The PDK used here is IHP SG13G2 with a modified .lib file: the timing, capacitance and power values were changed, while the .lef, .gds and wire RC files are unchanged. All results below are for the modified .lib, and differ from what the original PDK gives.

[src/rtl/exc_pkg.sv]
// Shared definitions for the commit-stage exception controller:
// ExcCode values, sequencer states and default vector layout.
package exc_pkg;

    localparam logic [4:0] EXC_INT  = 5'h00;
    localparam logic [4:0] EXC_ADEL = 5'h04;
    localparam logic [4:0] EXC_ADES = 5'h05;
    localparam logic [4:0] EXC_SYS  = 5'h08;
    localparam logic [4:0] EXC_BP   = 5'h09;
    localparam logic [4:0] EXC_RI   = 5'h0a;
    localparam logic [4:0] EXC_OV   = 5'h0c;

    typedef enum logic [1:0] {
        IDLE     = 2'd0,
        FLUSH    = 2'd1,
        REDIRECT = 2'd2
    } state_e;

    localparam logic [31:0] DEF_BEV_BASE = 32'hBFC0_0200;
    localparam logic [31:0] DEF_GEN_OFF  = 32'h0000_0180;
    localparam logic [31:0] DEF_INT_OFF  = 32'h0000_0200;

endpackage

[src/rtl/int_sync.sv]
// Two-flop synchroniser for level-sensitive asynchronous request lines.
// Pulses shorter than two clocks may be missed.
module int_sync #(
    parameter int W = 1
) (
    input  logic         clk,
    input  logic         rst,
    input  logic [W-1:0] d,
    output logic [W-1:0] q
);

    logic [W-1:0] meta_q, meta_d;
    logic [W-1:0] sync_q, sync_d;

    always_comb begin
        meta_d = d;
        sync_d = meta_q;
    end

    always_ff @(posedge clk or posedge rst) begin
        if (rst) begin
            meta_q <= '0;
            sync_q <= '0;
        end else begin
            meta_q <= meta_d;
            sync_q <= sync_d;
        end
    end

    assign q = sync_q;

endmodule

[src/rtl/exception_ctrl.sv]
// Commit-stage exception/interrupt controller: prioritises the committing
// instruction's events, then sequences flush, CP0 strobes and fetch redirect.
module exception_ctrl
    import exc_pkg::*;
#(
    parameter int          N_HW_INT     = 6,
    parameter int          N_SW_INT     = 2,
    parameter int          FLUSH_CYCLES = 2,
    parameter logic [31:0] BEV_BASE     = DEF_BEV_BASE,
    parameter logic [31:0] GEN_OFF      = DEF_GEN_OFF,
    parameter logic [31:0] INT_OFF      = DEF_INT_OFF
) (
    input  logic                         clk,
    input  logic                         rst,
    input  logic                         ex_valid,
    input  logic [31:0]                  pc,
    input  logic                         in_ds,
    input  logic                         iaddr_err,
    input  logic                         ri,
    input  logic                         ov,
    input  logic                         sys,
    input  logic                         bp,
    input  logic                         eret,
    input  logic                         daddr_err,
    input  logic                         mem_we,
    input  logic [31:0]                  mem_vaddr,
    input  logic [N_HW_INT-1:0]          hw_int,
    input  logic [N_SW_INT-1:0]          sw_int,
    input  logic [N_HW_INT+N_SW_INT-1:0] int_mask,
    input  logic                         allow_int,
    input  logic [19:0]                  ebase,
    input  logic [31:0]                  epc_in,
    input  logic                         iv,
    input  logic                         bev,
    output logic [N_HW_INT+N_SW_INT-1:0] cause_ip,
    output logic                         busy,
    output logic                         flush,
    output logic                         cp0_wr_exp,
    output logic                         cp0_clean_exl,
    output logic                         cp0_badv_we,
    output logic [4:0]                   exp_code,
    output logic [31:0]                  exp_epc,
    output logic [31:0]                  exp_bad_vaddr,
    output logic                         redirect_valid,
    output logic [31:0]                  redirect_pc
);

    localparam int CNT_W = (FLUSH_CYCLES > 1) ? $clog2(FLUSH_CYCLES) : 1;

    logic [N_HW_INT-1:0] hw_sync;

    int_sync #(.W(N_HW_INT)) u_int_sync (
        .clk (clk),
        .rst (rst),
        .d   (hw_int),
        .q   (hw_sync)
    );

    assign cause_ip = {hw_sync, sw_int};

    state_e             state_q, state_d;
    logic [CNT_W-1:0]   cnt_q, cnt_d;
    logic [4:0]         code_q, code_d;
    logic [31:0]        epc_q, epc_d;
    logic [31:0]        badv_q, badv_d;
    logic [31:0]        target_q, target_d;
    logic               wr_exp_q, wr_exp_d;
    logic               clean_exl_q, clean_exl_d;
    logic               badv_we_q, badv_we_d;

    logic               int_req;
    logic               any_exc;
    logic [31:0]        vec_base;

    assign int_req  = allow_int & (|(cause_ip & int_mask));
    assign any_exc  = iaddr_err | ri | ov | sys | bp | daddr_err;
    assign vec_base = bev ? BEV_BASE : {ebase, 12'h000};

    always_comb begin
        state_d     = state_q;
        cnt_d       = cnt_q;
        code_d      = code_q;
        epc_d       = epc_q;
        badv_d      = badv_q;
        target_d    = target_q;
        wr_exp_d    = 1'b0;
        clean_exl_d = 1'b0;
        badv_we_d   = 1'b0;

        case (state_q)
            IDLE: begin
                if (ex_valid && (int_req || any_exc || eret)) begin
                    state_d     = FLUSH;
                    cnt_d       = CNT_W'(FLUSH_CYCLES - 1);
                    epc_d       = in_ds ? (pc - 32'd4) : pc;
                    wr_exp_d    = int_req | any_exc;
                    clean_exl_d = ~(int_req | any_exc);
                    target_d    = vec_base + ((int_req && iv) ? INT_OFF : GEN_OFF);
                    // Priority chain: interrupt first, eret only when nothing else fires.
                    if (int_req) begin
                        code_d = EXC_INT;
                    end else if (iaddr_err) begin
                        code_d    = EXC_ADEL;
                        badv_d    = pc;
                        badv_we_d = 1'b1;
                    end else if (ri) begin
                        code_d = EXC_RI;
                    end else if (ov) begin
                        code_d = EXC_OV;
                    end else if (sys) begin
                        code_d = EXC_SYS;
                    end else if (bp) begin
                        code_d = EXC_BP;
                    end else if (daddr_err) begin
                        code_d    = mem_we ? EXC_ADES : EXC_ADEL;
                        badv_d    = mem_vaddr;
                        badv_we_d = 1'b1;
                    end else begin
                        code_d   = 5'h00;
                        target_d = epc_in;
                    end
                end
            end
            FLUSH: begin
                if (cnt_q == '0) begin
                    state_d = REDIRECT;
                end else begin
                    cnt_d = cnt_q - 1'b1;
                end
            end
            REDIRECT: state_d = IDLE;
            default:  state_d = IDLE;
        endcase
    end

    always_ff @(posedge clk or posedge rst) begin
        if (rst) begin
            state_q     <= IDLE;
            cnt_q       <= '0;
            code_q      <= '0;
            epc_q       <= '0;
            badv_q      <= '0;
            target_q    <= '0;
            wr_exp_q    <= 1'b0;
            clean_exl_q <= 1'b0;
            badv_we_q   <= 1'b0;
        end else begin
            state_q     <= state_d;
            cnt_q       <= cnt_d;
            code_q      <= code_d;
            epc_q       <= epc_d;
            badv_q      <= badv_d;
            target_q    <= target_d;
            wr_exp_q    <= wr_exp_d;
            clean_exl_q <= clean_exl_d;
            badv_we_q   <= badv_we_d;
        end
    end

    assign busy           = (state_q != IDLE);
    assign flush          = (state_q != IDLE);
    assign redirect_valid = (state_q == REDIRECT);
    assign redirect_pc    = target_q;
    assign cp0_wr_exp     = wr_exp_q;
    assign cp0_clean_exl  = clean_exl_q;
    assign cp0_badv_we    = badv_we_q;
    assign exp_code       = code_q;
    assign exp_epc        = epc_q;
    assign exp_bad_vaddr  = badv_q;

endmodule

[config.mk]
export PLATFORM = ihp-sg13g2
export DESIGN_NAME = exception_ctrl
export DESIGN_NICKNAME = d
export VERILOG_FILES = /design/src/rtl/exc_pkg.sv /design/src/rtl/int_sync.sv /design/src/rtl/exception_ctrl.sv
export SDC_FILE = /design/constraint.sdc
export NUM_CORES = 1
export LEC_CHECK = 0
export ABC_AREA = 1
export BUFFER_PORTS_ARGS = -buffer_cell sg13g2_buf_2
export CAP_MARGIN = 25
export CORE_MARGIN = 22
export CORE_UTILIZATION = 54
export DETAILED_ROUTE_END_ITERATION = 6
export LIB_FILES = /design/modified/sg13g2_stdcell_typ_1p20V_25C.lib
export PLACE_DENSITY = 0.9
export SYNTH_ARGS = -nofsm -noshare
export SYNTH_HDL_FRONTEND = slang
export SYNTH_SLANG_ARGS = --single-unit
[constraint.sdc]
create_clock -name clk -period 6.54 [get_ports clk]
set_clock_uncertainty 0.2 [all_clocks]
set_input_delay 0.654 -clock clk [delete_from_list [all_inputs] [get_ports clk]]
set_output_delay 0.654 -clock clk [all_outputs]
set_load 0.02 [all_outputs]
[ihp-sg13g2_excerpts/config.mk]
# Excerpt of ihp-sg13g2/config.mk
# The design's config.mk overrides what is set with ?=.
export DONT_USE_CELLS += \
sg13g2_lgcp_1 \
sg13g2_sighold \
sg13g2_slgcp_1 \
sg13g2_dfrbp_2
export CORE_MARGIN ?= 17.5
export PLACE_DENSITY ?= 0.65
export MIN_ROUTING_LAYER    ?= Metal2
export MAX_ROUTING_LAYER    ?= Metal5
[ihp-sg13g2_excerpts/tech.lef]
# Excerpt of ihp-sg13g2/lef/sg13g2_tech.lef
LAYER Metal1
  TYPE ROUTING ;
  DIRECTION HORIZONTAL ;
  PITCH 0.42 ;
  WIDTH 0.16 ;
END Metal1
LAYER Metal2
  TYPE ROUTING ;
  DIRECTION VERTICAL ;
  PITCH 0.48 ;
  WIDTH 0.20 ;
END Metal2
LAYER Metal3
  TYPE ROUTING ;
  DIRECTION HORIZONTAL ;
  PITCH 0.42 ;
  WIDTH 0.20 ;
END Metal3
LAYER Metal4
  TYPE ROUTING ;
  DIRECTION VERTICAL ;
  PITCH 0.48 ;
  WIDTH 0.20 ;
END Metal4
LAYER Metal5
  TYPE ROUTING ;
  DIRECTION HORIZONTAL ;
  PITCH 0.42 ;
  WIDTH 0.20 ;
END Metal5
# Excerpt of ihp-sg13g2/lef/sg13g2_stdcell.lef
SITE CoreSite
  CLASS CORE ;
  SIZE 0.48 BY 3.78 ;
END CoreSite
[ihp-sg13g2_excerpts/setRC.tcl]
# Excerpt of ihp-sg13g2/setRC.tcl
# kohm/um and pF/um, for estimates until the routed wires are extracted.
set_layer_rc -layer Metal2 -resistance 2.53519E-03 -capacitance 1.69121E-04
set_layer_rc -layer Metal3 -resistance 1.54329E-03 -capacitance 1.82832E-04
set_layer_rc -layer Metal4 -resistance 6.31424E-04 -capacitance 1.66454E-04
set_layer_rc -layer Metal5 -resistance 6.84051E-04 -capacitance 8.57431E-05
set_wire_rc -signal -resistance 2.07259E-03 -capacitance 1.73072E-04
set_wire_rc -clock -resistance 2.48603E-03 -capacitance 1.44812E-04
[ihp-sg13g2_excerpts/modified/cells.lib]
/* modified .lib: these are not the original PDK's values */
/* An excerpt, not the whole library; the values are the modified ones that the flow read. It holds,
   for a selection of cell families, the type with the most total area after synthesis. Some cells
   of the worst setup path after synthesis are included. Delay tables are given for some arcs of
   that path, cut to the rows and columns near its slews and loads. Of an arc's conditions, only
   those that set its delay on the path are kept. Further tables are examples, with their first few
   index points only. Everything else is left out. */
/* /design/modified/sg13g2_stdcell_typ_1p20V_25C.lib (modified) */
library (sg13g2_stdcell_typ_1p20V_25C) {
  delay_model : table_lookup;
  capacitive_load_unit (1,pf);
  leakage_power_unit : "1pW";
  time_unit : "1ns";
  voltage_unit : "1V";
  nom_voltage : 1.2;
  power_lut_template (POWER_7x7ds1) {
    variable_1 : input_transition_time;
    variable_2 : total_output_net_capacitance;
  }
  lu_table_template (TIMING_DELAY_7x7ds1) {
    variable_1 : input_net_transition;
    variable_2 : total_output_net_capacitance;
  }
  power_lut_template (passive_POWER_7x1ds1) {
    variable_1 : input_transition_time;
  }
  cell (sg13g2_a21oi_1) {
    area : 9.072;
    cell_leakage_power : 193.466;
    pin (Y) {
      direction : "output";
      function : "!((A1*A2)+B1)";
      internal_power () {
        related_pin : "B1";
        rise_power (POWER_7x7ds1) {
          index_1 ("0.0186, 0.0966");
          index_2 ("0.001, 0.0234");
          values ( \
            "0.00273393, 0.0032794", \
            "0.00266146, 0.00297601" \
          );
        }
      }
    }
    pin (A1) {
      direction : "input";
      capacitance : 0.00295364;
    }
    pin (A2) {
      direction : "input";
      capacitance : 0.0029885;
    }
    pin (B1) {
      direction : "input";
      capacitance : 0.00282072;
    }
  }
  cell (sg13g2_a21oi_2) {
    area : 14.5152;
    pin (Y) {
      direction : "output";
      function : "!((A1*A2)+B1)";
      timing () {
        related_pin : "A1";
        timing_sense : negative_unate;
        timing_type : combinational;
        cell_fall (TIMING_DELAY_7x7ds1) {
          index_1 ("0.0186, 0.0966");
          index_2 ("0.001, 0.0468");
          values ( \
            "0.0285147, 0.105567", \
            "0.0503419, 0.138771" \
          );
        }
      }
    }
    pin (A1) {
      direction : "input";
      capacitance : 0.00569678;
    }
    pin (A2) {
      direction : "input";
      capacitance : 0.00595867;
    }
    pin (B1) {
      direction : "input";
      capacitance : 0.00552731;
    }
  }
  cell (sg13g2_and2_1) {
    area : 9.072;
    cell_leakage_power : 243.57;
    pin (X) {
      direction : "output";
      function : "(A*B)";
      timing () {
        related_pin : "A";
        timing_sense : positive_unate;
        timing_type : combinational;
        cell_rise (TIMING_DELAY_7x7ds1) {
          index_1 ("0.0186, 0.0966");
          index_2 ("0.001, 0.0234, 0.039");
          values ( \
            "0.0662975, 0.135082, 0.178785", \
            "0.0984872, 0.168245, 0.211872" \
          );
        }
      }
    }
    pin (A) {
      direction : "input";
      capacitance : 0.00272054;
    }
    pin (B) {
      direction : "input";
      capacitance : 0.00271365;
    }
  }
  cell (sg13g2_buf_1) {
    area : 7.2576;
    cell_leakage_power : 154.444;
    pin (X) {
      direction : "output";
      function : "A";
      timing () {
        related_pin : "A";
        timing_sense : positive_unate;
        timing_type : combinational;
        cell_rise (TIMING_DELAY_7x7ds1) {
          index_1 ("0.0186, 0.0966");
          index_2 ("0.001, 0.0234");
          values ( \
            "0.0377727, 0.0876394", \
            "0.0630605, 0.113413" \
          );
        }
      }
    }
    pin (A) {
      direction : "input";
      capacitance : 0.002535;
    }
  }
  cell (sg13g2_dfrbpq_1) {
    area : 48.9888;
    cell_leakage_power : 561.568;
    pin (Q) {
      direction : "output";
      function : "IQ";
      timing () {
        related_pin : "CLK";
        timing_sense : non_unate;
        timing_type : rising_edge;
        cell_rise (TIMING_DELAY_7x7ds1) {
          index_1 ("0.0186, 0.0966");
          index_2 ("0.001, 0.0234, 0.039");
          values ( \
            "0.165691, 0.234849, 0.280764", \
            "0.205516, 0.275284, 0.321322" \
          );
        }
      }
    }
    pin (CLK) {
      direction : "input";
      capacitance : 0.00373907;
      internal_power () {
        rise_power (passive_POWER_7x1ds1) {
          index_1 ("0.0186, 0.0966, 0.174");
          values ( \
            "0.00983165, 0.00948784, 0.00951134" \
          );
        }
      }
    }
    pin (D) {
      direction : "input";
      capacitance : 0.00191649;
    }
    pin (RESET_B) {
      direction : "input";
      capacitance : 0.00686699;
    }
    ff (IQ,IQN) {
      clear : "RESET_B'";
      clocked_on : "CLK";
      next_state : "D";
    }
  }
  cell (sg13g2_inv_1) {
    area : 5.4432;
    cell_leakage_power : 69.3035;
    pin (Y) {
      direction : "output";
      function : "!(A)";
    }
    pin (A) {
      direction : "input";
      capacitance : 0.0029248;
    }
  }
  cell (sg13g2_inv_4) {
    area : 10.8864;
    pin (Y) {
      direction : "output";
      function : "!(A)";
      timing () {
        related_pin : "A";
        timing_sense : negative_unate;
        timing_type : combinational;
        cell_rise (TIMING_DELAY_7x7ds1) {
          index_1 ("0.0186, 0.0966, 0.174");
          index_2 ("0.001, 0.0936");
          values ( \
            "0.0118641, 0.0599308", \
            "0.0220569, 0.090045", \
            "0.0269593, 0.113841" \
          );
        }
      }
    }
    pin (A) {
      direction : "input";
      capacitance : 0.0114455;
    }
  }
  cell (sg13g2_mux2_1) {
    area : 18.144;
    cell_leakage_power : 337.484;
    pin (X) {
      direction : "output";
      function : "(!S*A0)+(S*A1)";
      timing () {
        related_pin : "A0";
        timing_sense : positive_unate;
        timing_type : combinational;
        cell_rise (TIMING_DELAY_7x7ds1) {
          index_1 ("0.0186, 0.0966, 0.174");
          index_2 ("0.001, 0.0234, 0.039");
          values ( \
            "0.0707639, 0.134018, 0.173778", \
            "0.102573, 0.166126, 0.205972", \
            "0.12422, 0.188572, 0.228546" \
          );
        }
      }
    }
    pin (A0) {
      direction : "input";
      capacitance : 0.00305861;
    }
    pin (A1) {
      direction : "input";
      capacitance : 0.00317307;
    }
    pin (S) {
      direction : "input";
      capacitance : 0.00555534;
    }
  }
  cell (sg13g2_nand2_1) {
    area : 7.2576;
    cell_leakage_power : 116.994;
    pin (Y) {
      direction : "output";
      function : "!(A*B)";
    }
    pin (A) {
      direction : "input";
      capacitance : 0.00300137;
    }
    pin (B) {
      direction : "input";
      capacitance : 0.00309724;
    }
  }
  cell (sg13g2_nand3_1) {
    area : 9.072;
    pin (Y) {
      direction : "output";
      function : "!(A*B*C)";
      timing () {
        related_pin : "A";
        timing_sense : negative_unate;
        timing_type : combinational;
        cell_fall (TIMING_DELAY_7x7ds1) {
          index_1 ("0.174, 0.3294");
          index_2 ("0.001, 0.0234");
          values ( \
            "0.0882022, 0.259899", \
            "0.11139, 0.320543" \
          );
        }
      }
    }
    pin (A) {
      direction : "input";
      capacitance : 0.00299496;
    }
    pin (B) {
      direction : "input";
      capacitance : 0.00312987;
    }
    pin (C) {
      direction : "input";
      capacitance : 0.00309834;
    }
  }
  cell (sg13g2_nor2_1) {
    area : 7.2576;
    cell_leakage_power : 97.8497;
    pin (Y) {
      direction : "output";
      function : "!(A+B)";
      internal_power () {
        related_pin : "B";
        rise_power (POWER_7x7ds1) {
          index_1 ("0.0186, 0.0966");
          index_2 ("0.001, 0.0234");
          values ( \
            "0.00206115, 0.00244667", \
            "0.00198418, 0.00221294" \
          );
        }
      }
    }
    pin (A) {
      direction : "input";
      capacitance : 0.00340556;
    }
    pin (B) {
      direction : "input";
      capacitance : 0.00326935;
    }
  }
  cell (sg13g2_nor3_2) {
    area : 16.3296;
    pin (Y) {
      direction : "output";
      function : "!(A+B+C)";
      timing () {
        related_pin : "C";
        timing_sense : negative_unate;
        timing_type : combinational;
        cell_rise (TIMING_DELAY_7x7ds1) {
          index_1 ("0.0186, 0.0966, 0.174, 0.3294");
          index_2 ("0.001, 0.0468");
          values ( \
            "0.0416681, 0.228173", \
            "0.0625747, 0.254555", \
            "0.075412, 0.282103", \
            "0.0930492, 0.335527" \
          );
        }
      }
    }
    pin (A) {
      direction : "input";
      capacitance : 0.00645085;
    }
    pin (B) {
      direction : "input";
      capacitance : 0.00644202;
    }
    pin (C) {
      direction : "input";
      capacitance : 0.00624047;
    }
  }
  cell (sg13g2_o21ai_1) {
    area : 9.072;
    cell_leakage_power : 189.96;
    pin (Y) {
      direction : "output";
      function : "!((A1+A2)*B1)";
      timing () {
        related_pin : "A1";
        timing_sense : negative_unate;
        timing_type : combinational;
        cell_rise (TIMING_DELAY_7x7ds1) {
          index_1 ("0.0186, 0.0966, 0.174");
          index_2 ("0.001, 0.0234");
          values ( \
            "0.0721888, 0.241517", \
            "0.102976, 0.276515", \
            "0.122995, 0.306466" \
          );
        }
      }
    }
    pin (A1) {
      direction : "input";
      capacitance : 0.00394471;
    }
    pin (A2) {
      direction : "input";
      capacitance : 0.0039085;
    }
    pin (B1) {
      direction : "input";
      capacitance : 0.00375527;
    }
  }
  cell (sg13g2_tielo) {
    area : 7.2576;
    cell_leakage_power : 59.005;
    pin (L_LO) {
      direction : "output";
      function : "0";
    }
  }
  cell (sg13g2_xnor2_1) {
    area : 14.5152;
    cell_leakage_power : 206.453;
    pin (Y) {
      direction : "output";
      function : "!(A^B)";
      timing () {
        related_pin : "B";
        timing_sense : positive_unate;
        timing_type : combinational;
        when : "A";
        cell_rise (TIMING_DELAY_7x7ds1) {
          index_1 ("0.0186, 0.0966, 0.174");
          index_2 ("0.001, 0.0234, 0.039");
          values ( \
            "0.0503732, 0.099823, 0.131501", \
            "0.0742449, 0.12481, 0.156782", \
            "0.0900425, 0.141269, 0.173395" \
          );
        }
      }
    }
    pin (A) {
      direction : "input";
      capacitance : 0.00652128;
    }
    pin (B) {
      direction : "input";
      capacitance : 0.00590244;
    }
  }
}
The following results are with the modified .lib, not the original.
* The excerpt's cells in the synthesized netlist *
cells by type
  cell                          number  area of all instances (sq um)
  dfrbpq_1                      118     5780.7
  a21oi_1                       126     1143.1
  nor2_1                        137     994.3
  inv_1                         84      457.2
  nand2_1                       63      457.2
  buf_1                         49      355.6
  o21ai_1                       35      317.5
  xnor2_1                       18      261.3
  mux2_1                        9       163.3
  nor3_2                        4       65.3
  nand3_1                       5       45.4
  a21oi_2                       1       14.5
  inv_4                         1       10.9
  and2_1                        1       9.1
  tielo                         1       7.3
  types not in the excerpt (9)  94      885.3
  total                         746     10967.9

* Worst setup path after synthesis, arc by arc *
OpenSTA, ideal clock, no wires.

launch
  kind = in2reg
  arrival at the input port = 0.6540 ns

arc by arc
  cell     pins     edge in and out  input slew (ns)  load capacitance (pF)  cell delay (ns)  output arrival (ns)
  inv_4    A -> Y   fall -> rise     0.0000           0.0090                 0.0132           0.6672
  nand2_2  A -> Y   rise -> fall     0.0096           0.0151                 0.0574           0.7245
  nor3_2   C -> Y   fall -> rise     0.0565           0.0178                 0.1212           0.8457
  nand2_2  A -> Y   rise -> fall     0.1345           0.0282                 0.1375           0.9832
  nor3_2   C -> Y   fall -> rise     0.1132           0.0363                 0.2155           1.1988
  nand3_1  A -> Y   rise -> fall     0.2361           0.0115                 0.1853           1.3840
  nor3_2   C -> Y   fall -> rise     0.1542           0.0059                 0.0940           1.4780
  xnor2_1  B -> Y   rise -> rise     0.0843           0.0056                 0.0809           1.5589
  a21oi_2  A1 -> Y  rise -> fall     0.0635           0.0019                 0.0428           1.6017

at the end point
  arrival time = 1.6017 ns
  data required time = 6.2120 ns
  slack = 4.6103 ns

The following results are with the modified .lib, not the original.
==> impl.org <==
** Run status
- Outcome :: finished with violations
- The final reports fail on fanout limit.

** Route
- The routed layout has 6435 vias.
- After detailed routing, the number of remaining DRC violations is 0.
- Dividing the detail-routed wire length by the instance count gives 28.9 um.
- Initial DRC count :: 464
- For this block, the routed nets add up to 31.6 mm of wire.
- For this block, wires on Metal2 add up to 16.9 mm.
- Amount of wire on Metal4 after detailed routing :: 1.98 mm
- The count of nets left with antenna violations once routing finished came out at 0.
- The first TritonRoute pass finished after 4 iterations.
- Vias per cell :: 5.88
- Detailed-routed wire length on Metal3 :: 12.7 mm

** Power and ir drop
- IR drop worst, VDD :: 0.00309 V
- Power spread over the standard cell area amounts to 202 mW/mm2.
- Overall power of the completed layout :: 3.08 mW
- Reported leakage power :: 490 nW

** Place
- I/O Buffers :: 260
- At the end of routability-driven placement, the weighted congestion stood at 0.569.
- Post-DP HPWL :: 24.0 mm

** Floorplan
- Standard-cell rows :: 37
- Die Span X :: 187 um
- The initial utilization of the core area, before any placement, comes to 55.2%.
- During I/O placement, the number of pins put on the boundary was 262.
- Tap cell instance count :: 0
- Die Span Y :: 187 um
- The die covers 0.0348 mm2.
- Core region area :: 0.0199 mm2

** Synthesis
- Gate count of the mapped netlist :: 746
- After synthesis the netlist holds a flip-flop and latch count of 118.
- Synth area leaders :: sg13g2_dfrbpq_1, sg13g2_a21oi_1, sg13g2_nor2_1, sg13g2_inv_1, sg13g2_nand2_1
- Synthesis instantiated 24 different standard cells from the library.
- Of the synthesized area, sequential elements account for 52.7%.
- After synthesis the cells add up to 0.0110 mm2.
- Portion of synthesized cell area occupied by the leading cell type :: 52.7%
- Averaged over all synthesized cells, the footprint is 14.7 um2.
- The biggest area contributor in the post-synthesis netlist is sg13g2_dfrbpq_1.
- Yosys warning total :: 1
- The number of nets in the synthesized netlist is 893.

** STA
- Summed over all failing endpoints, the final setup total negative slack is 0 ps.
- Least-Margin Pin Slew :: 268 ps
- Minimum clock period after layout :: 2430 ps
- Number of pins with negative max-slew slack in the final report :: 0
- Headroom to the max-slew limit came out at 89.3%.
- Final setup viols :: 0
- Static timing analysis puts the maximum clock frequency at 0.411 GHz.
- The number of failing hold endpoints at the final stage came to 0.
- Final hold analysis gives a worst-case slack of 2.63 ps.
- Setup repair after global routing missed its margin :: no
- After layout, the worst path uses 37.2% of the clock period.
- The number of max-fanout violations in the final report is 1.

** Worst hold path
- The path class of the tightest hold or removal check is register to register.
- The worst hold path passes through 0 cells.

** Final layout
- At the end of the flow the core is filled with cells to 76.5%.
- In the layout the commonest cells are sg13g2_buf_2, sg13g2_nor2_1, sg13g2_a21oi_1.
- Cells with a size suffix above 1 make up 30.1% of the layout.
- The repair_antennas step left the layout with diodes totalling 0.
- Leading cell type in the layout, fill and taps excluded :: sg13g2_buf_2
- Fillcell total :: 843
- Relative to the synthesized area, the layout overhead comes to 38.6%.
- In the final design database the tool counted 1234 nets.

** CTS
- Clock input transition at the sequential cells of the worst setup and hold paths :: 20 ps
- TritonCTS clock tree :: built
- In this run, post-CTS repair resized a total of 0 instances.
- The H-tree was split into 5 levels.
- Buffers inserted to repair hold after CTS numbered 1.
- Clock latency at the later pin of the worst-skew pair :: 280 ps
- Number of buffers between clock root and the deepest sink :: 3
- In this run, CTS created clock tree buffers numbering 49.
- Root buffer cell :: sg13g2_buf_8
- Number of clock sinks :: 118
- Buffers added to address setup during post-CTS repair amount to 0.

** Setup path
- STA puts the critical path data required time at 6480 ps.
- Along the worst path, the maximum fanout reaches 8.
- Worst setup path class :: input port to register
- Cell count of the worst reg-to-reg path :: 16
- The worst setup path is launched from an input port.
- Worst setup EP type :: register
- Worst Path Arrival :: 2370 ps

** Run
- Max-cap violations in this run came to 0.

** Global routing
- GR Util All Layers :: 11.9%
- Global-route wire length before repair :: 46.1 mm
- Entering global routing, the biggest net connects 17 pins.
- The number of antenna violations at the first check in global routing is 0.
- Number of global-route vias before repair :: 6290
- Total congestion overflow :: 0
## layout make-up
| type | instances | area [um2] | area share [%] |
|---|---|---|---|
| Clock buffer | 59 | 1650 | 10.8 |
| Inverter | 85 | 468 | 3.08 |
| Multi-Input combinational cell | 493 | 4360 | 28.7 |
| Sequential cell | 118 | 5780 | 38.0 |
| Tie cell | 1 | 7.26 | 0.0477 |
| Timing Repair Buffer | 339 | 2940 | 19.3 |
## flip-flops by register name, indices dropped and copies added (netlist names), 2 cells and up
| name | count |
|---|---|
| exp_epc | 32 |
| exp_bad_vaddr | 32 |
| redirect_pc | 32 |
| exp_code | 4 |
| u_int_sync.meta_q | 6 |
| u_int_sync.q | 6 |
| state_q | 2 |
## layer usage
layer,track usage [%],part of all wire (%),vias to the layer above
Metal5,0,0.14,-
Metal3,16.7,40,289
Metal4,0.659,6.2,2
Metal2,32.3,54,2971
Metal1,-,-,3173
## cells by family (layout without fill, tap and decap cells)
| kind of cell | count (synthesis) | after routing | synth area share, % |
|---|---|---|---|
| xor gates and xnor gates | 18 | 18 | 2.38 |
| and+or+nand+nor | 300 | 300 | 22.0 |
| AOI/OAI and AO/OA | 166 | 166 | 13.8 |
| DFF | 118 | 118 | 52.7 |
| other | 1 | 1 | 0.0662 |
| muxes | 9 | 9 | 1.49 |
| buffers and inverters | 134 | 483 | 7.51 |
## path summary, 6_finish.rpt
| path | start | to | slack, ps |
|---|---|---|---|
| min in group asynchronous | rst | redirect_pc[14]$_DFFE_PP0P_ | 500 |
| max reg2reg | u_int_sync.q[4]$_DFF_PP0_ | exp_bad_vaddr[6]$_DFFE_PP0P_ | 4320 |
| min | u_int_sync.meta_q[2]$_DFF_PP0_ | u_int_sync.q[2]$_DFF_PP0_ | 3 |
| min reg2reg | u_int_sync.meta_q[2]$_DFF_PP0_ | u_int_sync.q[2]$_DFF_PP0_ | 3 |
| max in group asynchronous | rst | redirect_pc[9]$_DFFE_PP0P_ | 4930 |
| max | int_mask[6] | exp_bad_vaddr[6]$_DFFE_PP0P_ | 4110 |
## report_power, final
part / internal [mW] / switching (mW) / total (mW)
registers: 1.21 / 0.108 / 1.32
clock network: 0.615 / 0.346 / 0.961
logic: 0.276 / 0.522 / 0.799
## synth_stat cells
cell type / n
sg13g2_buf_1: 49
sg13g2_dfrbpq_1: 118
sg13g2_nand2b_1: 2
sg13g2_mux2_1: 9
sg13g2_nor3_2: 4
sg13g2_tielo: 1
sg13g2_nand3_1: 5
sg13g2_xnor2_1: 18
sg13g2_nor4_1: 3
sg13g2_inv_4: 1
sg13g2_nor2_1: 137
sg13g2_nand3b_1: 1
sg13g2_inv_1: 84
sg13g2_nand2_2: 4
sg13g2_nor2b_1: 35
sg13g2_nor3_1: 40
sg13g2_o21ai_1: 35
sg13g2_nand4_1: 4
sg13g2_a22oi_1: 4
sg13g2_and2_1: 1
sg13g2_a21oi_2: 1
sg13g2_a21oi_1: 126
sg13g2_nand2_1: 63
sg13g2_nor2_2: 1
## worst max-delay path, cell delays in order
cell and delay, ps:
sg13g2_buf_2 40, sg13g2_nand2_1 50, sg13g2_nand2_1 50, sg13g2_nor2_1 30, sg13g2_a21oi_1 150, sg13g2_nor2_1 90
sg13g2_nand2b_1 110, sg13g2_nor2_1 50, sg13g2_nor3_1 180, sg13g2_buf_1 150, sg13g2_buf_1 130, sg13g2_buf_1 130
sg13g2_buf_1 100, sg13g2_buf_1 120, sg13g2_buf_1 140, sg13g2_a21oi_1 90, sg13g2_nor2_1 80
## per-stage QoR
stage	instances	area, um2	setup WS (ps)
2_1_floorplan	746	11000	3510
3_3_place_gp	1035	13500	4050
3_5_place_dp	1035	13500	3960
4_1_cts	1095	15200	4160
5_1_grt	1095	15200	3930
6_report	1095	15200	4110
No activity file was read; power rests on OpenSTA's default activity.
